**src/rtl/ps2_morse_pkg.sv**
```systemverilog
// Shared types, scan-code constants and helper functions for the PS/2 Morse decoder.
package ps2_morse_pkg;

    typedef enum logic [1:0] {
        IDLE = 2'd0,
        MARK = 2'd1,
        GAP  = 2'd2,
        LGAP = 2'd3
    } seq_state_e;

    localparam logic [7:0] BREAK_CODE = 8'hF0;
    localparam logic [7:0] EXT_CODE   = 8'hE0;
    localparam logic [7:0] SPACE_CODE = 8'h29;

    // pat is left-aligned: first element in pat[4], 1 = dash; len 0 marks the word gap
    typedef struct packed {
        logic       valid;
        logic [2:0] len;
        logic [4:0] pat;
    } morse_entry_t;

    function automatic morse_entry_t morse_lookup(input logic [7:0] code);
        morse_entry_t e;
        case (code)
            8'h1C:      e = {1'b1, 3'd2, 5'b01000}; // A
            8'h32:      e = {1'b1, 3'd4, 5'b10000}; // B
            8'h21:      e = {1'b1, 3'd4, 5'b10100}; // C
            8'h23:      e = {1'b1, 3'd3, 5'b10000}; // D
            8'h24:      e = {1'b1, 3'd1, 5'b00000}; // E
            8'h2B:      e = {1'b1, 3'd4, 5'b00100}; // F
            8'h34:      e = {1'b1, 3'd3, 5'b11000}; // G
            8'h33:      e = {1'b1, 3'd4, 5'b00000}; // H
            8'h43:      e = {1'b1, 3'd2, 5'b00000}; // I
            8'h3B:      e = {1'b1, 3'd4, 5'b01110}; // J
            8'h42:      e = {1'b1, 3'd3, 5'b10100}; // K
            8'h4B:      e = {1'b1, 3'd4, 5'b01000}; // L
            8'h3A:      e = {1'b1, 3'd2, 5'b11000}; // M
            8'h31:      e = {1'b1, 3'd2, 5'b10000}; // N
            8'h44:      e = {1'b1, 3'd3, 5'b11100}; // O
            8'h4D:      e = {1'b1, 3'd4, 5'b01100}; // P
            8'h15:      e = {1'b1, 3'd4, 5'b11010}; // Q
            8'h2D:      e = {1'b1, 3'd3, 5'b01000}; // R
            8'h1B:      e = {1'b1, 3'd3, 5'b00000}; // S
            8'h2C:      e = {1'b1, 3'd1, 5'b10000}; // T
            8'h3C:      e = {1'b1, 3'd3, 5'b00100}; // U
            8'h2A:      e = {1'b1, 3'd4, 5'b00010}; // V
            8'h1D:      e = {1'b1, 3'd3, 5'b01100}; // W
            8'h22:      e = {1'b1, 3'd4, 5'b10010}; // X
            8'h35:      e = {1'b1, 3'd4, 5'b10110}; // Y
            8'h1A:      e = {1'b1, 3'd4, 5'b11000}; // Z
            8'h45:      e = {1'b1, 3'd5, 5'b11111}; // 0
            8'h16:      e = {1'b1, 3'd5, 5'b01111}; // 1
            8'h1E:      e = {1'b1, 3'd5, 5'b00111}; // 2
            8'h26:      e = {1'b1, 3'd5, 5'b00011}; // 3
            8'h25:      e = {1'b1, 3'd5, 5'b00001}; // 4
            8'h2E:      e = {1'b1, 3'd5, 5'b00000}; // 5
            8'h36:      e = {1'b1, 3'd5, 5'b10000}; // 6
            8'h3D:      e = {1'b1, 3'd5, 5'b11000}; // 7
            8'h3E:      e = {1'b1, 3'd5, 5'b11100}; // 8
            8'h46:      e = {1'b1, 3'd5, 5'b11110}; // 9
            SPACE_CODE: e = {1'b1, 3'd0, 5'b00000};
            default:    e = {1'b0, 3'd0, 5'b00000};
        endcase
        return e;
    endfunction

    // Data bits plus parity bit must hold an odd number of ones
    function automatic logic odd_parity_ok(input logic [8:0] bits);
        return ^bits;
    endfunction

endpackage

```
**src/rtl/ps2_rx.sv**
```systemverilog
// PS/2 device-to-host frame receiver: synchronizes the lines, samples on falling
// clock edges, checks start/parity/stop and drops partial frames after a timeout.
module ps2_rx
    import ps2_morse_pkg::*;
#(
    parameter int TIMEOUT = 20_000
) (
    input  logic       clk,
    input  logic       rst,
    input  logic       ps2_clk,
    input  logic       ps2_data,
    output logic [7:0] code,
    output logic       code_valid,
    output logic       frame_err
);

    localparam int             TW        = $clog2(TIMEOUT + 1);
    localparam logic [TW-1:0]  IDLE_LAST = TW'(TIMEOUT - 1);

    logic [1:0]    clk_sync_r;
    logic [1:0]    data_sync_r;
    logic          clk_prev_r;
    logic [3:0]    bit_cnt_r;
    logic [9:0]    shift_r;
    logic [TW-1:0] idle_cnt_r;
    logic [7:0]    code_r;
    logic          code_valid_r;
    logic          frame_err_r;
    logic          fall_s;
    logic          frame_ok_s;

    assign fall_s = clk_prev_r & ~clk_sync_r[1];

    // Frame check at the stop bit: shift_r holds {parity, data[7:0], start}
    always_comb begin
        frame_ok_s = (shift_r[0] == 1'b0) && data_sync_r[1] && odd_parity_ok(shift_r[9:1]);
    end

    // Line synchronizers; idle-high reset avoids a false edge after reset
    always_ff @(posedge clk) begin
        if (rst) begin
            clk_sync_r  <= 2'b11;
            data_sync_r <= 2'b11;
            clk_prev_r  <= 1'b1;
        end else begin
            clk_sync_r  <= {clk_sync_r[0], ps2_clk};
            data_sync_r <= {data_sync_r[0], ps2_data};
            clk_prev_r  <= clk_sync_r[1];
        end
    end

    // Bit assembly, frame validation and idle timeout
    always_ff @(posedge clk) begin
        if (rst) begin
            bit_cnt_r    <= 4'd0;
            shift_r      <= 10'd0;
            idle_cnt_r   <= '0;
            code_r       <= 8'd0;
            code_valid_r <= 1'b0;
            frame_err_r  <= 1'b0;
        end else begin
            code_valid_r <= 1'b0;
            if (fall_s) begin
                idle_cnt_r <= '0;
                if (bit_cnt_r == 4'd10) begin
                    bit_cnt_r <= 4'd0;
                    if (frame_ok_s) begin
                        code_r       <= shift_r[8:1];
                        code_valid_r <= 1'b1;
                        frame_err_r  <= 1'b0;
                    end else begin
                        frame_err_r  <= 1'b1;
                    end
                end else begin
                    shift_r   <= {data_sync_r[1], shift_r[9:1]};
                    bit_cnt_r <= bit_cnt_r + 4'd1;
                end
            end else if (idle_cnt_r == IDLE_LAST) begin
                bit_cnt_r <= 4'd0;
            end else begin
                idle_cnt_r <= idle_cnt_r + {{(TW-1){1'b0}}, 1'b1};
            end
        end
    end

    assign code       = code_r;
    assign code_valid = code_valid_r;
    assign frame_err  = frame_err_r;

endmodule

```
**src/rtl/ps2_morse_decoder_top.sv**
```systemverilog
// Tiny Tapeout top: PS/2 scan codes in, Morse code out as a keyed level and a gated tone.
module ps2_morse_decoder_top
    import ps2_morse_pkg::*;
#(
    parameter int UNIT_CYCLES = 1_000_000,
    parameter int TONE_HALF   = 5_000,
    parameter int PS2_TIMEOUT = 20_000
) (
    input  logic       clk,
    input  logic       rst,
    input  logic       ena,
    input  logic [7:0] ui_in,
    input  logic [7:0] uio_in,
    output logic [7:0] uo_out,
    output logic [7:0] uio_out,
    output logic [7:0] uio_oe
);

    localparam int            CW        = $clog2(UNIT_CYCLES + 1);
    localparam logic [CW-1:0] UNIT_LAST = CW'(UNIT_CYCLES - 1);
    localparam int            HW        = $clog2(TONE_HALF + 1);
    localparam logic [HW-1:0] TONE_LAST = HW'(TONE_HALF - 1);

    logic [7:0]    rx_code_s;
    logic          rx_valid_s;
    logic          frame_err_s;
    logic          unused_s;

    logic          break_r;
    logic          ext_r;
    logic          make_s;
    morse_entry_t  entry_s;

    seq_state_e    state_r, state_next;
    logic [4:0]    pat_r, pat_next;
    logic [2:0]    left_r, left_next;
    logic          space_r, space_next;
    logic [CW-1:0] cyc_r, cyc_next;
    logic [2:0]    unit_r, unit_next;
    logic [2:0]    target_s;

    logic [HW-1:0] tone_cnt_r;
    logic          tone_phase_r;
    logic          key_r;
    logic          tone_r;
    logic          busy_r;

    assign unused_s = &{1'b0, ena, uio_in, ui_in[7:2]};

    ps2_rx #(
        .TIMEOUT (PS2_TIMEOUT)
    ) u_rx (
        .clk        (clk),
        .rst        (rst),
        .ps2_clk    (ui_in[0]),
        .ps2_data   (ui_in[1]),
        .code       (rx_code_s),
        .code_valid (rx_valid_s),
        .frame_err  (frame_err_s)
    );

    // Make-code qualification: prefixes arm flags, the code after a prefix is swallowed
    always_comb begin
        make_s  = rx_valid_s && (rx_code_s != BREAK_CODE) && (rx_code_s != EXT_CODE)
                  && !break_r && !ext_r;
        entry_s = morse_lookup(rx_code_s);
    end

    // Break/extended prefix flags
    always_ff @(posedge clk) begin
        if (rst) begin
            break_r <= 1'b0;
            ext_r   <= 1'b0;
        end else if (rx_valid_s) begin
            if (rx_code_s == BREAK_CODE) begin
                break_r <= 1'b1;
            end else if (rx_code_s == EXT_CODE) begin
                ext_r <= 1'b1;
            end else begin
                break_r <= 1'b0;
                ext_r   <= 1'b0;
            end
        end
    end

    // Units spent in the current state
    always_comb begin
        case (state_r)
            MARK:    target_s = pat_r[4] ? 3'd3 : 3'd1;
            GAP:     target_s = 3'd1;
            LGAP:    target_s = space_r ? 3'd7 : 3'd3;
            default: target_s = 3'd1;
        endcase
    end

    // Sequencer next-state: element pattern shifts left after every mark
    always_comb begin
        state_next = state_r;
        pat_next   = pat_r;
        left_next  = left_r;
        space_next = space_r;
        cyc_next   = cyc_r;
        unit_next  = unit_r;
        case (state_r)
            IDLE: begin
                if (make_s && entry_s.valid) begin
                    cyc_next  = '0;
                    unit_next = 3'd0;
                    if (entry_s.len == 3'd0) begin
                        state_next = LGAP;
                        space_next = 1'b1;
                    end else begin
                        state_next = MARK;
                        space_next = 1'b0;
                        pat_next   = entry_s.pat;
                        left_next  = entry_s.len;
                    end
                end else begin
                    cyc_next  = '0;
                    unit_next = 3'd0;
                end
            end
            default: begin
                if (cyc_r == UNIT_LAST) begin
                    cyc_next = '0;
                    if (unit_r == target_s - 3'd1) begin
                        unit_next = 3'd0;
                        case (state_r)
                            MARK: begin
                                pat_next   = {pat_r[3:0], 1'b0};
                                left_next  = left_r - 3'd1;
                                state_next = (left_r == 3'd1) ? LGAP : GAP;
                            end
                            GAP:     state_next = MARK;
                            LGAP:    state_next = IDLE;
                            default: state_next = IDLE;
                        endcase
                    end else begin
                        unit_next = unit_r + 3'd1;
                    end
                end else begin
                    cyc_next = cyc_r + {{(CW-1){1'b0}}, 1'b1};
                end
            end
        endcase
    end

    // Sequencer state and output registers; outputs track the next state so they align with it
    always_ff @(posedge clk) begin
        if (rst) begin
            state_r <= IDLE;
            pat_r   <= 5'd0;
            left_r  <= 3'd0;
            space_r <= 1'b0;
            cyc_r   <= '0;
            unit_r  <= 3'd0;
            key_r   <= 1'b0;
            tone_r  <= 1'b0;
            busy_r  <= 1'b0;
        end else begin
            state_r <= state_next;
            pat_r   <= pat_next;
            left_r  <= left_next;
            space_r <= space_next;
            cyc_r   <= cyc_next;
            unit_r  <= unit_next;
            key_r   <= (state_next == MARK);
            tone_r  <= tone_phase_r & (state_next == MARK);
            busy_r  <= (state_next != IDLE);
        end
    end

    // Free-running tone square wave
    always_ff @(posedge clk) begin
        if (rst) begin
            tone_cnt_r   <= '0;
            tone_phase_r <= 1'b0;
        end else if (tone_cnt_r == TONE_LAST) begin
            tone_cnt_r   <= '0;
            tone_phase_r <= ~tone_phase_r;
        end else begin
            tone_cnt_r   <= tone_cnt_r + {{(HW-1){1'b0}}, 1'b1};
        end
    end

    assign uo_out  = {4'b0000, frame_err_s, busy_r, tone_r, key_r};
    assign uio_out = 8'h00;
    assign uio_oe  = 8'h00;

endmodule

```
**config.mk**
```make
export PLATFORM = asap7
export DESIGN_NAME = ps2_morse_decoder_top
export DESIGN_NICKNAME = d
export VERILOG_FILES = /design/src/rtl/ps2_morse_pkg.sv /design/src/rtl/ps2_rx.sv /design/src/rtl/ps2_morse_decoder_top.sv
export SDC_FILE = /design/constraint.sdc
export NUM_CORES = 1
export LEC_CHECK = 0
export CAP_MARGIN = 10
export CORE_ASPECT_RATIO = 0.6
export CORE_UTILIZATION = 25
export CORNER = TC
export CTS_BUF_LIST = BUFx8_ASAP7_75t_R
export CTS_CLUSTER_DIAMETER = 8
export CTS_CLUSTER_SIZE = 8
export DETAILED_ROUTE_END_ITERATION = 10
export DONT_BUFFER_PORTS = 1
export PLACE_DENSITY = 0.39
export SYNTH_ARGS = -nofsm -noshare
export SYNTH_HDL_FRONTEND = slang
export SYNTH_HIERARCHICAL = 1
export SYNTH_MINIMUM_KEEP_SIZE = 0
export SYNTH_SLANG_ARGS = --single-unit
```
**constraint.sdc**
```tcl
# times in ps, capacitances in fF
create_clock -name clk -period 420 [get_ports clk]
set_input_delay 21 -clock clk [delete_from_list [all_inputs] [get_ports clk]]
set_output_delay 21 -clock clk [all_outputs]
set_load 0.5 [all_outputs]
```
# Yosys cells after proc, flatten, opt, wreduce, memory -nomap -nowiden

Memory sizes are Yosys's and may differ from the RTL's. A register that Yosys moved wholly into a read port is not among the register bits.
Cells that the tools add are included.
Widths: inputs -> output; s select.

Memory bits (read-only): 1152
Word-level logic and storage cells: 119
Bits in registers: 97
Memories: 1
Output and inout bits: 24

Add/sub/neg operators: 7
Bitwise operators: 8
Eq/ne operators: 17
Reductions and logical operators: 29
Mux-type cells: 35

Memories:

| name             | words | bits a word | read ports | clocked after Yosys merged registers in | write ports | line                | text |
|---|---|---|---|---|---|---|---|
| (name not given) | 128   | 9           | 1          | 1                                       | 0           | ps2_morse_pkg.sv:24 | `case (code)` |

Operator list:

| cell                  | count |
|---|---|
| $mux 5                | 6 |
| $mux 3                | 8 |
| $add 20x1->20 const B | 1 |
| $eq 20x20->1 const B  | 1 |
| $eq 8x8->1 const B    | 2 |
| $ne 8x8->1 const B    | 2 |
| $add 15x1->15 const B | 1 |
| $eq 15x15->1 const B  | 1 |
| $mux 7                | 2 |
| $add 13x1->13 const B | 1 |
| $eq 13x13->1 const B  | 1 |
| $mux 2                | 6 |
| $mux 4                | 3 |
| $reduce_and 2->1      | 5 |
| $reduce_bool 2->1     | 5 |
| $mux 9                | 1 |
| $reduce_xor 9->1      | 1 |
| $logic_and 1x1->1     | 7 |
| $mux 1                | 7 |
| $ne 2x2->1 const B    | 3 |
| $not 1->1             | 6 |
| $pmux 3 s2            | 1 |
| $reduce_or 2->1       | 3 |
| $reduce_or 3->1       | 2 |
| 15 further kinds      | 20 |

# Logic depth before layout (Yosys ltp)

Gate-level depths: netlist of run 1.

Word-level depth: 10
Depth in mapped cells: 10

# Modules after synthesis

The synthesis of run 1 kept the hierarchy.

By module, submodules not included:

| module                | cells an instance | sequential area each (um2) | instances | area an instance (um2) |
|---|---|---|---|---|
| ps2_morse_decoder_top | 421               | 15.455                     | 1         | 50.651 |
| ps2_rx                | 203               | 12.830                     | 1         | 27.381 |

# Worst setup path after synthesis of run 1

OpenSTA, ideal clock, no wires.

Kind: register -> register
From: reg cyc_r[0]
To: reg cyc_r[19]
Buffers on the path: 0
Arrival: 353.7 ps
Slack: 51.3 ps
Cell stages (with the launch flop): 8
Clock period less this slack: 368.7 ps
Cells stage by stage: DFFHQNx1 OR5x1 OR4x1 OR5x1 OR3x1 OR3x1 XNOR2x1 AND2x4

Cells in the longest elaborated chain, start to end: 2

Ends and longest elaborated chain:

| item                                                                  | line                         | text |
|---|---|---|
| from (decl)                                                           | ps2_morse_decoder_top.sv:38  | `logic [CW-1:0] cyc_r, cyc_next;` |
| from (signal assigned)                                                | ps2_morse_decoder_top.sv:165 | `cyc_r <= cyc_next;` |
| parallel branches: the longest is 2 deep, another holds $add 20x1->20 | --                           |  |

Parallel ways; which one is timed is not known.
A chain may end at the register's enable or synchronous reset.

# Worst setup path in the final report of run 1

From: reg u_rx.code_r[5] (netlist: u_rx/code[5])
To: reg pat_r[1]

Cells in the longest elaborated chain, start to end: 8

Ends and longest elaborated chain:

| item                             | line                         | text |
|---|---|---|
| from (decl)                      | ps2_rx.sv:26                 | `logic [7:0] code_r;` |
| from (signal assigned)           | ps2_rx.sv:68                 | `code_r <= shift_r[8:1];` |
| $ne 8x8->1                       | ps2_morse_decoder_top.sv:64  | `make_s = rx_valid_s && (rx_code_s != BREAK_CODE) && (rx_code_s != EXT_CODE)` |
| $logic_and 1x1->1                | ps2_morse_decoder_top.sv:64  |  |
| $logic_and 1x1->1 *              | ps2_morse_decoder_top.sv:64  |  |
| $logic_and 1x1->1 * (2 in a row) | ps2_morse_decoder_top.sv:65  | `&& !break_r && !ext_r;` |
| $logic_and 1x1->1 *              | ps2_morse_decoder_top.sv:106 | `if (make_s && entry_s.valid) begin` |
| $ne 2x2->1 (no line) *           | --                           |  |
| $reduce_and 5->1 (no line) *     | --                           |  |
| to (signal assigned)             | ps2_morse_decoder_top.sv:162 | `pat_r <= pat_next;` |
| to (decl)                        | ps2_morse_decoder_top.sv:35  | `logic [4:0] pat_r, pat_next;` |

Mark *: on every way between the ends. The rest lies on a longest branch, timed or not.

==> results of run 1 <==
-- critical path, cell delays in order (launching register included) --
cell	delay, ps
DFFHQNx1	50
INVx1	51
NOR2x1	34
AND2x2	32
OA211x2	41
AO221x1	40
OA31x2	41
NOR2x1	51
AOI211x1	35
-- state kept, by name (all words and copies together), names as in the netlist, 2 cells and up --
name,flops
state_r,2
pat_r,5
u_rx/clk_sync_r,2
left_r,3
u_rx/shift_r,10
unit_r,3
u_rx/code,8
u_rx/data_sync_r,2
tone_cnt_r,13
u_rx/bit_cnt_r,4
cyc_r,20
u_rx/idle_cnt_r,15
-- cell usage after synthesis (10+ instances only) --
library cell	instances
OR2x2	18
AOI211x1	10
OR3x1	31
AND3x1	49
XNOR2x2	18
AO21x1	36
NAND2x1	47
OAI21x1	14
INVx1	64
BUFx2	54
OR4x1	17
NOR2x1	21
OA211x2	31
AND2x2	27
AND4x1	18
OA21x2	20
DFFHQNx1	97
-- layer usage --
metal / share of wire / vias up
M2: 0.51 / 2893
M6: 0 / 0
M4: 0.078 / 31
M5: 0.021 / 0
M1: - / 2126
M7: 0 / -
M3: 0.39 / 216
-- area by class of cell --
cell class                      count  area (um2)
Clock inverter                      6       0.423
Timing Repair Buffer               25        2.07
Clock buffer                       10        1.75
Tap cell                          100        2.92
Tie cell                           20       0.875
Multi-Input combinational cell    406        42.7
Sequential cell                    97        28.3
Inverter                           64        2.80
Fill cell                        1366         225
-- stage by stage --
stage / worst slack (ps) / power (mW)
after floorplan: 51.3 / 0.317
after global placement: 38.4 / 0.315
after detailed placement: 39.5 / 0.315
after CTS: 28.3 / 0.496
after global routing: 13.7 / 0.506
final: 27.9 / 0.491
-- worst paths after layout --
| path | start | endpoint | depth (start not counted) |
|---|---|---|---|
| setup / recovery | u_rx/code[5] | pat_r[1] | 8 |
| hold / removal | rst | u_rx/bit_cnt_r[2] | 2 |
| setup reg to reg | u_rx/code[5] | pat_r[1] | 8 |
| hold reg to reg | u_rx/data_sync_r[0] | u_rx/data_sync_r[1] | 1 |
-- kinds of logic (layout without fill, tap and decap cells) --
group | after synthesis | count (layout)
AND/OR/NAND/NOR | 242 | 242
AO/OA/AOI/OAI | 137 | 137
buffers and inverters | 120 | 105
flip-flops | 97 | 97
XOR/XNOR | 26 | 26
adder cells (fa/ha/maj) | 1 | 1
other | 1 | 20
-- report_power, final --
part           switching [mW]  internal (mW)
Sequential            0.00295          0.277
Clock                  0.0968         0.0864
Combinational          0.0148         0.0123
-- repair_timing --
item,in CTS,in global routing
endpoints found under the setup margin,0,0
endpoints found under the hold margin,23,0
hold buffers,8,0
==> key figures, run 1 <==
Critical path
  • Data required, critical path: 466 ps
  • Crit Path Class: reg -> reg
  • CP Capture Type: flop
  • Arrival @ worst endpoint: 438 ps
  • R2R Setup Slk: 28 ps
  • CP Max Fanout: 13
  • Setup crit start kind: flop

Power and ir drop
  • Cell area power density: 5990 mW/mm2
  • Peak VDD IR: 0.00190 V
  • Leakage Power: 78.5 nW

Drt
  • Initial DRC count: 130
  • DRT M2 WL: 768 um
  • WL final: 1500 um
  • Via count: 5,266
  • DRC: 0
  • M4 Routed Length: 117 um
  • DR WL M3: 578 um
  • Drt wl/cell: 2.05 um
  • Vias per cell: 7.23
  • Pre-antenna DRT Iters: 4
  • Detail Route Antenna Nets: 0

CTS
  • Sink Count: 97
  • Maximum level of the CTS H-tree: 3
  • CTS Buf Count: 9
  • CTS tree: built
  • Maximum clock path buffer count: 2
  • PostCTS Resize Cnt: 0
  • Post-CTS Setup Bufs: 0
  • Clock latency on the worst-skew pair: 56 ps
  • Root Buffer: BUFx8
  • Clock transition at the registers of the reported paths: 18 ps

Synth
  • Adder-cell share of the synthesized area: 0.00168
  • Cell variety after synth: 36
  • Sequential area share after synthesis: 0.362
  • Synthesized area per cell: 0.125 um2
  • Simple-Gate Fraction of Synth Area: 0.285
  • Prevailing post-synth register cell: DFFHQNx1
  • Synth Instances: 624
  • Xor/xnor share of the synthesized area: 0.0536
  • Complex-gate fraction of the synthesized area: 0.207
  • Main combinational cell family by area after synthesis: simple AND/OR/NAND/NOR gates
  • Synth warnings: 33
  • Top-area cell type share of the netlist area: 0.362
  • Post-synthesis cell area: 78.0 um2
  • Seq cells post-synth: 97
  • Ranking of synthesized cells by area: DFFHQNx1 36%, AND3x1 5.5%, NAND2x1 5.3%
  • Asr flop ratio synth: 0
  • Area leader, netlist: DFFHQNx1

Layout
  • Final core utilization: 0.267
  • Design area: 81.9 um2
  • Non-filler instance count after layout: 728
  • Area Growth Syn to Fin: 4.90%
  • Most common cell after layout, fill and taps aside: DFFHQNx1
  • Commonest non-fill, non-tap cells in the layout: 97 x DFFHQNx1, 66 x INVx1, 49 x AND3x1
  • Share of layout cells above drive strength 1: 0.272
  • Final net count: 642
  • Antenna fix cells: 0

Timing
  • # setup viols final: 0
  • Worst-Margin Slew: 152 ps
  • Clock Skew: 3.71 ps
  • Max transition margin: 0.524
  • Tcrit/Tclk final: 0.933
  • TNS Setup: 0 ps
  • Hold Vio Cnt, Final: 0
  • Min cycle time layout: 392 ps
  • RSZ-0062 raised after global routing: false
  • Final hold slack: 15.7 ps
  • Pins Over Slew Limit: 0
  • Fmax: 2550 MHz

Global route
  • Grt peak-use layer: M2
  • M2 GRT Util: 0.131
  • Gr usage total: 0.0481
  • M3 usage: 0.0715
  • M4 usage: 0.0234
  • First-pass GRT wire length: 2370 um
  • Total grt overflow: 0
  • Vias in the first global route: 4,703
  • Largest net degree at the start of global routing: 26

Placement
  • Post-Place Cell Area: 79.1 um2
  • GPL Wtd Cong: 0.535
  • Placed insts: 704
  • Port Buffer Count: 0
  • Final HPWL DP: 1080 um

Worst hold path
  • Hold Path Class: in -> reg

Floorplan
  • Core footprint: 307 um2
  • Core Rows: 50
  • Die Ht: 15.7 um
  • Effective utilization at floorplan: 0.254
  • Ports: 43
  • Die ar.: 389 um2
  • Die Span X: 24.8 um

Job
  • Max Cap Viol: 0

Run status
  • Status: finished clean
Power figures use the tool's default switching activity.
==> run 2, diff against run 1 <==
--- a/config.mk
+++ b/config.mk
@@ -11,3 +11,3 @@
 export CORNER = TC
-export CTS_BUF_LIST = BUFx8_ASAP7_75t_R
+export CTS_BUF_LIST = BUFx2_ASAP7_75t_R BUFx4_ASAP7_75t_R BUFx8_ASAP7_75t_R
 export CTS_CLUSTER_DIAMETER = 8
--- a/constraint.sdc
+++ b/constraint.sdc
@@ -4,2 +4,2 @@
 set_output_delay 21 -clock clk [all_outputs]
-set_load 0.5 [all_outputs]
+set_load 1 [all_outputs]
==> run 2 against run 1 <==
  * Cell area is essentially flat
  * Non-clock buffer count is the same
  * Die area is the same
  * Flip-flop and latch count is the same
  * Register-to-register slack is essentially flat
  * Clock-buffer cell count grew 2
  * Final cell count is the same
  * Sequential share of layout area is essentially flat
  * Fmax is the same
  * Sequential power is essentially flat
  * Utilization is essentially flat
  * Largest power group unchanged
==> key figures, run 2 (synthesis gave the netlist of run 1 again) <==
Timing
  • TNS Setup: 0 ps (unchanged)
  • Hold Vio Cnt, Final: 0 (unchanged)
  • Final hold slack: 15.7 ps (unchanged)
  • Fmax: 2550 MHz (unchanged)
  • # setup viols final: 0 (unchanged)
  • Max transition margin: 0.524 (unchanged)
  • Pins Over Slew Limit: 0 (unchanged)
  • Min cycle time layout: 392 ps (unchanged)
  • Worst-Margin Slew: 152 ps (unchanged)
  • RSZ-0062 raised after global routing: false
  • Clock Skew: 3.66 ps (-0.0551 ps)
  • Tcrit/Tclk final: 0.933 (unchanged)

Worst hold path
  • Hold depth: 2 (unchanged)
  • Min-delay src: rst
  • Hold Path Class: in -> reg
  • Hold EP: u_rx/bit_cnt_r[2]

Critical path
  • Reg2Reg Depth: 8 (unchanged)
  • CP Capture Type: flop
  • Reg2reg start: u_rx/code[5]
  • Data required, critical path: 466 ps (about the same)
  • CP max stage delay: 51 ps (about the same)
  • Top Family by Delay on Critical Path: compound AO/OA/AOI/OAI gates
  • CP max stage cell: NOR2x1
  • Ordered cell list for the critical path: INVx1 -> NOR2x1 -> AND2x2 -> OA211x2 -> AO221x1 -> OA31x2 -> NOR2x1 -> AOI211x1
  • Setup crit start kind: flop
  • RR Endpoint: pat_r[1]
  • Crit Path Class: reg -> reg
  • Arrival @ worst endpoint: 438 ps (about the same)
  • R2R Setup Slk: 28 ps (about the same)
  • Cell mode on critical path: NOR2x1
  • Crit path buffers/inverters: 1 (unchanged)
  • CP Max Fanout: 13 (unchanged)

Drt
  • Initial DRC count: 130 (unchanged)
  • WL final: 1500 um (unchanged)
  • DRC: 0 (unchanged)
  • Detail Route Antenna Nets: 0 (unchanged)
  • Pre-antenna DRT Iters: 4 (unchanged)
  • Vias per cell: 7.23 (unchanged)
  • Via count: 5,266 (unchanged)
  • Drt wl/cell: 2.05 um (unchanged)

CTS
  • Maximum clock path buffer count: 2 (unchanged)
  • CTS Buf Count: 9 (unchanged)
  • CTS tree: built
  • PostCTS Resize Cnt: 0 (unchanged)
  • Maximum level of the CTS H-tree: 3 (unchanged)
  • Sink Count: 97 (unchanged)
  • Clock transition at the registers of the reported paths: 18 ps (about the same)
  • Root Buffer: BUFx8
  • Clock latency on the worst-skew pair: 56 ps (about the same)
  • Post-CTS Setup Bufs: 0 (unchanged)

Global route
  • Total grt overflow: 0 (unchanged)
  • Largest net degree at the start of global routing: 26 (unchanged)
  • Gr usage total: 0.0481 (unchanged)
  • First-pass GRT wire length: 2370 um (unchanged)
  • Vias in the first global route: 4,703 (unchanged)

Power and ir drop
  • Cell area power density: 6040 mW/mm2 (+0.78%)
  • Leakage Power: 78.5 nW (+0.11%)
  • Peak VDD IR: 0.00191 V (+0.13%)

Placement
  • Final HPWL DP: 1080 um (unchanged)
  • GPL Wtd Cong: 0.535 (unchanged)
  • Port Buffer Count: 0 (unchanged)

Floorplan
  • Core Rows: 50 (unchanged)
  • Die Ht: 15.7 um (unchanged)
  • Die Span X: 24.8 um (unchanged)
  • Effective utilization at floorplan: 0.254 (unchanged)
  • Ports: 43 (unchanged)
  • Core footprint: 307 um2 (unchanged)
  • Die ar.: 389 um2 (unchanged)

Layout
  • Final core utilization: 0.267 (about the same)
  • Largest register FFs: 20 (unchanged)
  • Area Growth Syn to Fin: 4.97% (about the same)
  • Most common cell after layout, fill and taps aside: DFFHQNx1
  • Largest regs: cyc_r (20), u_rx/idle_cnt_r (15), tone_cnt_r (13)
  • Commonest non-fill, non-tap cells in the layout: 97 x DFFHQNx1, 64 x INVx1, 49 x AND3x1
  • Final net count: 642 (unchanged)
  • Antenna fix cells: 0 (unchanged)
  • Share of layout cells above drive strength 1: 0.275 (+0.00318)
  • Top reg by flops: cyc_r

Run status
  • Status: finished clean

Job
  • Max Cap Viol: 0 (unchanged)
[run 2: changes by cell type in the layout (fill, tap and decap cells not counted), sizes merged]
cell	delta
INV	-2
BUF	+2
[run 2: power breakdown]
part | internal [mW] | switching (mW)
sequential | 0.277 | 0.00295
clock | 0.0901 | 0.0966
combinational | 0.0123 | 0.0154
total | 0.380 | 0.115
[run 2: layout make-up]
| type | instances | area [um2] |
|---|---|---|
| Clock buffer | 12 | 1.90 |
| Sequential cell | 97 | 28.3 |
| Timing Repair Buffer | 25 | 2.07 |
| Tap cell | 100 | 2.92 |
| Tie cell | 20 | 0.875 |
| Clock inverter | 4 | 0.335 |
| Fill cell | 1365 | 225 |
| Multi-Input combinational cell | 406 | 42.7 |
| Inverter | 64 | 2.80 |
[run 2: worst reg2reg max path: cells and delay by family (launching register included)]
| kind | cells | stage delay (ps) |
|---|---|---|
| compound gates | 4 | 160 |
| simple gates | 3 | 122 |
| buf+inv | 1 | 51 |
| flops | 1 | 50 |
[run 2: timing repair]
action,in CTS,in global routing
setup endpoints to repair,0,0
hold buffers,8,0
endpoints found under the hold margin,23,0
[run 2: worst max-delay path by stage]
stage / from / end / slack [ps] / depth (start not counted)
6_report: u_rx/code[5] / pat_r[1] / 28 / 8
5_1_grt: u_rx/code[5] / pat_r[1] / 14 / 8
4_1_cts: u_rx/code[5] / pat_r[1] / 28 / 8
3_5_place_dp: u_rx/code[5] / pat_r[1] / 39 / 8
3_3_place_gp: u_rx/code[5] / pat_r[0] / 38 / 8
2_1_floorplan: cyc_r[0] / cyc_r[19] / 51 / 7
[run 2: stage by stage]
step | power (mW) | instance area, um2 | worst slack [ps] | instances
after floorplan | 0.318 | 78.9 | 51.3 | 643
after global placement | 0.315 | 79.1 | 38.4 | 704
after detailed placement | 0.315 | 79.1 | 39.5 | 704
after CTS | 0.501 | 81.9 | 28.3 | 728
after global routing | 0.510 | 81.9 | 13.7 | 728
final | 0.495 | 81.9 | 27.9 | 728
[run 2: per-layer routing]
layer | global-route usage | routed length [um] | vias up
M7 | 0 | 0 | -
M3 | 0.0715 | 578 | 216
M5 | 0.0116 | 32 | 0
M1 | - | - | 2126
M6 | 0 | 0 | 0
M4 | 0.0234 | 117 | 31
M2 | 0.131 | 768 | 2893
==> run 3, diff against run 2 <==
Settings changed: ABC_AREA from default to 1, SETUP_SLACK_MARGIN from default to 50.0.
==> run 3 against run 2 <==
  * Final cell count grew 23%
  * Total power rose by 1.1%
  * Setup slack better by 41 ps
  * Routed wire length up 12%
  * First-iteration DRC count decreased by 35%
  * Sequential share of layout area down 5.4 points
  * Utilization decreased by 0.38 points
  * Highest routed layer unchanged
  * Clock skew up 0.15 ps
  * Fmax increased by 12%
  * Largest cell class unchanged
==> key figures, run 3 <==
Synth
  • Post-synthesis cell area: 93.4 um2 (+20%)
  • Post-synth top cells: 106 x INVx1, 97 x DFFHQNx1, 93 x NAND2x1, 71 x NOR2x1, 58 x AOI21x1
  • Synth Instances: 773 (+24%)
  • Sequential area share after synthesis: 0.303 (-0.0596)
  • Synthesized area per cell: 0.121 um2 (-3.4%)
  • Ranking of synthesized cells by area: DFFHQNx1 30%, NAND2x1 8.7%, AOI21x1 7.2%
  • Cell variety after synth: 41 (+14%)
  • Area leader, netlist: DFFHQNx1
  • Prevailing post-synth register cell: DFFHQNx1
  • Synth warnings: 33 (unchanged)
  • Asr flop ratio synth: 0 (unchanged)
  • Top-area cell type share of the netlist area: 0.303 (-0.0596)
  • Most frequent cell after synthesis: INVx1
  • Seq cells post-synth: 97 (unchanged)

Timing
  • Pins Over Slew Limit: 0 (unchanged)
  • Clock Skew: 3.80 ps (+0.147 ps)
  • RSZ-0062 raised after global routing: false
  • TNS Setup: 0 ps (unchanged)
  • Tcrit/Tclk final: 0.835 (-0.0988)
  • Setup WS post-layout: 69.4 ps (+41.5 ps)
  • Max transition margin: 0.414 (-0.110)
  • # setup viols final: 0 (unchanged)
  • Min cycle time layout: 351 ps (-41.5 ps)
  • Worst-Margin Slew: 188 ps (+35.2 ps)
  • Fmax: 2850 MHz (+12%)
  • Hold Vio Cnt, Final: 0 (unchanged)

Power and ir drop
  • Net load switching power: 123 uW (+7.4%)
  • Cell area power density: 5140 mW/mm2 (-15%)
  • Peak VDD IR: 0.00171 V (-11%)
  • Leakage Power: 89.0 nW (+13%)
  • Combinational share of power: 0.065 (+0.009)
  • Pint: 377 uW (-0.77%)
  • Switch share: 0.247 (+0.0144)
  • Clock network power share: 0.375 (-0.002)
  • Sequential Power Share: 0.560 (-0.006)

CTS
  • CTS Buf Count: 9 (unchanged)
  • Clock transition at the registers of the reported paths: 19 ps (about the same)
  • Clock latency on the worst-skew pair: 57 ps (about the same)
  • Maximum level of the CTS H-tree: 3 (unchanged)
  • Maximum clock path buffer count: 2 (unchanged)
  • CTS tree: built
  • Sink Count: 97 (unchanged)
  • Root Buffer: BUFx8

Floorplan
  • Ports: 43 (unchanged)
  • Core footprint: 370 um2 (+20%)
  • Die Ht: 17.0 um (+8.2%)
  • Die Span X: 27.0 um (+8.6%)
  • Core Rows: 55 (+10%)
  • Die ar.: 457 um2 (+18%)
  • Effective utilization at floorplan: 0.253 (-0.00164)

Global route
  • Gr usage total: 0.0468 (-0.00124)
  • Total grt overflow: 0 (unchanged)
  • Vias in the first global route: 5,242 (+11%)
  • First-pass GRT wire length: 2690 um (+13%)
  • Largest net degree at the start of global routing: 29 (+12%)

Layout
  • Antenna fix cells: 0 (unchanged)
  • Top reg by flops: cyc_r
  • Most common cell after layout, fill and taps aside: INVx1
  • Commonest non-fill, non-tap cells in the layout: 102 x INVx1, 97 x DFFHQNx1, 93 x NAND2x1
  • Largest register FFs: 20 (unchanged)
  • Area Growth Syn to Fin: 4.14%
  • Share of layout cells above drive strength 1: 0.196 (-0.0790)
  • Largest regs: cyc_r (20), u_rx/idle_cnt_r (15), tone_cnt_r (13)
  • Final core utilization: 0.263 (-0.00382)
  • Final net count: 798 (+24%)

Drt
  • WL final: 1680 um (+12%)
  • Initial DRC count: 84 (-35%)
  • DRC: 0 (unchanged)
  • Vias per cell: 6.43 (-11%)
  • Pre-antenna DRT Iters: 4 (unchanged)
  • Drt wl/cell: 1.88 um (-8.6%)
  • Detail Route Antenna Nets: 0 (unchanged)
  • Via count: 5,750 (+9.2%)

Critical path
  • R2R Setup Slk: 69 ps (+41 ps)
  • Setup crit start kind: flop
  • CP Max Fanout: 7 (-6)
  • Arrival @ worst endpoint: 399 ps (-40 ps)
  • CP Capture Type: flop
  • Data required, critical path: 468 ps (+2 ps)
  • Crit Path Class: reg -> reg

Worst hold path
  • Hold Path Class: in -> reg

Placement
  • Worst slack, placed: 34.5 ps (-4.92 ps)
  • Port Buffer Count: 0 (unchanged)
  • GPL Wtd Cong: 0.529 (-1.1%)
  • Final HPWL DP: 1270 um (+18%)

Job
  • Max Cap Viol: 0 (unchanged)

Run status
  • Status: finished clean
## run 3: changes by cell type after synthesis, sizes merged, moves of 21 or more
cell   delta
OA211    -30
NAND3    +36
NAND2    +58
INV      +61
OR3      -21
AOI21    +52
OAI21    +41
NOR2     +57
## run 3: routing by layer
layer | wire [um] | global-route usage | vias up
M7 | 0 | 0 | -
M4 | 67 | 0.0167 | 38
M3 | 627 | 0.0697 | 129
M2 | 946 | 0.135 | 3145
M6 | 0 | 0 | 0
M1 | - | - | 2438
M5 | 38 | 0.0105 | 0
## run 3: path summary, 6_finish.rpt
check                          start            endpoint  cells after the start
setup / recovery        u_rx/code[4]            pat_r[0]                     12
hold / removal                   rst  u_rx/idle_cnt_r[1]                      3
setup reg to reg        u_rx/code[4]            pat_r[0]                     12
hold reg to reg   u_rx/clk_sync_r[0]  u_rx/clk_sync_r[1]                      1
## run 3: final cells by class
cell class,count,area [um2]
fill,1697,272
multi-input combinational,505,54.8
sequential,97,28.3
inverter,125,5.95
tap,110,3.21
timing repair buffer,21,1.91
clock buffer,11,1.82
tie,20,0.875
clock inverter,5,0.365
## run 3: repair_timing
action / CTS / global route
hold buffers: 7 / 0
pin swaps: 1 / 0
setup endpoints to repair: 8 / 12
setup buffers: 3 / 0
resized for setup: 1 / 3
endpoints found under the hold margin: 26 / 0
## run 3: power by group through the flow
stage          clock, mW  sequential [mW]  combinational, mW
6_report           0.188            0.280             0.0325
5_1_grt            0.203            0.280             0.0346
4_1_cts            0.195            0.280             0.0327
3_5_place_dp           0            0.291             0.0299
3_3_place_gp           0            0.291             0.0301
2_1_floorplan          0            0.290             0.0342
## run 3: cells by family after synthesis
kind of cell | Yosys count | share of synthesized area
DFF | 97 | 0.303
and+or+nand+nor | 318 | 0.354
buffers and inverters | 170 | 0.109
other | 1 | 0.000468
xor gates and xnor gates | 18 | 0.0312
AOI/OAI and AO/OA | 169 | 0.202
## run 3: critical path, stage by stage (launching register included)
cell      delay, ps
DFFHQNx1         49
INVx1            51
INVx4            19
NAND2x1          39
NOR2x1           25
OAI21x1          19
NAND2x1          12
AOI21x1          23
OR2x2            31
AOI21x1          15
BUFx3            26
OAI21x1          15
AOI21x1          12
## run 3: through the flow
stage	hold WS [ps]	instance area, um2	total power [mW]	std cells
global placement	19.4	94.1	0.321	868
floorplan	31.1	94.2	0.324	792
finish	3.90	97.2	0.500	894
detailed placement	19.3	94.1	0.321	868
global route	5.52	97.2	0.517	894
CTS	1.57	97.2	0.508	894
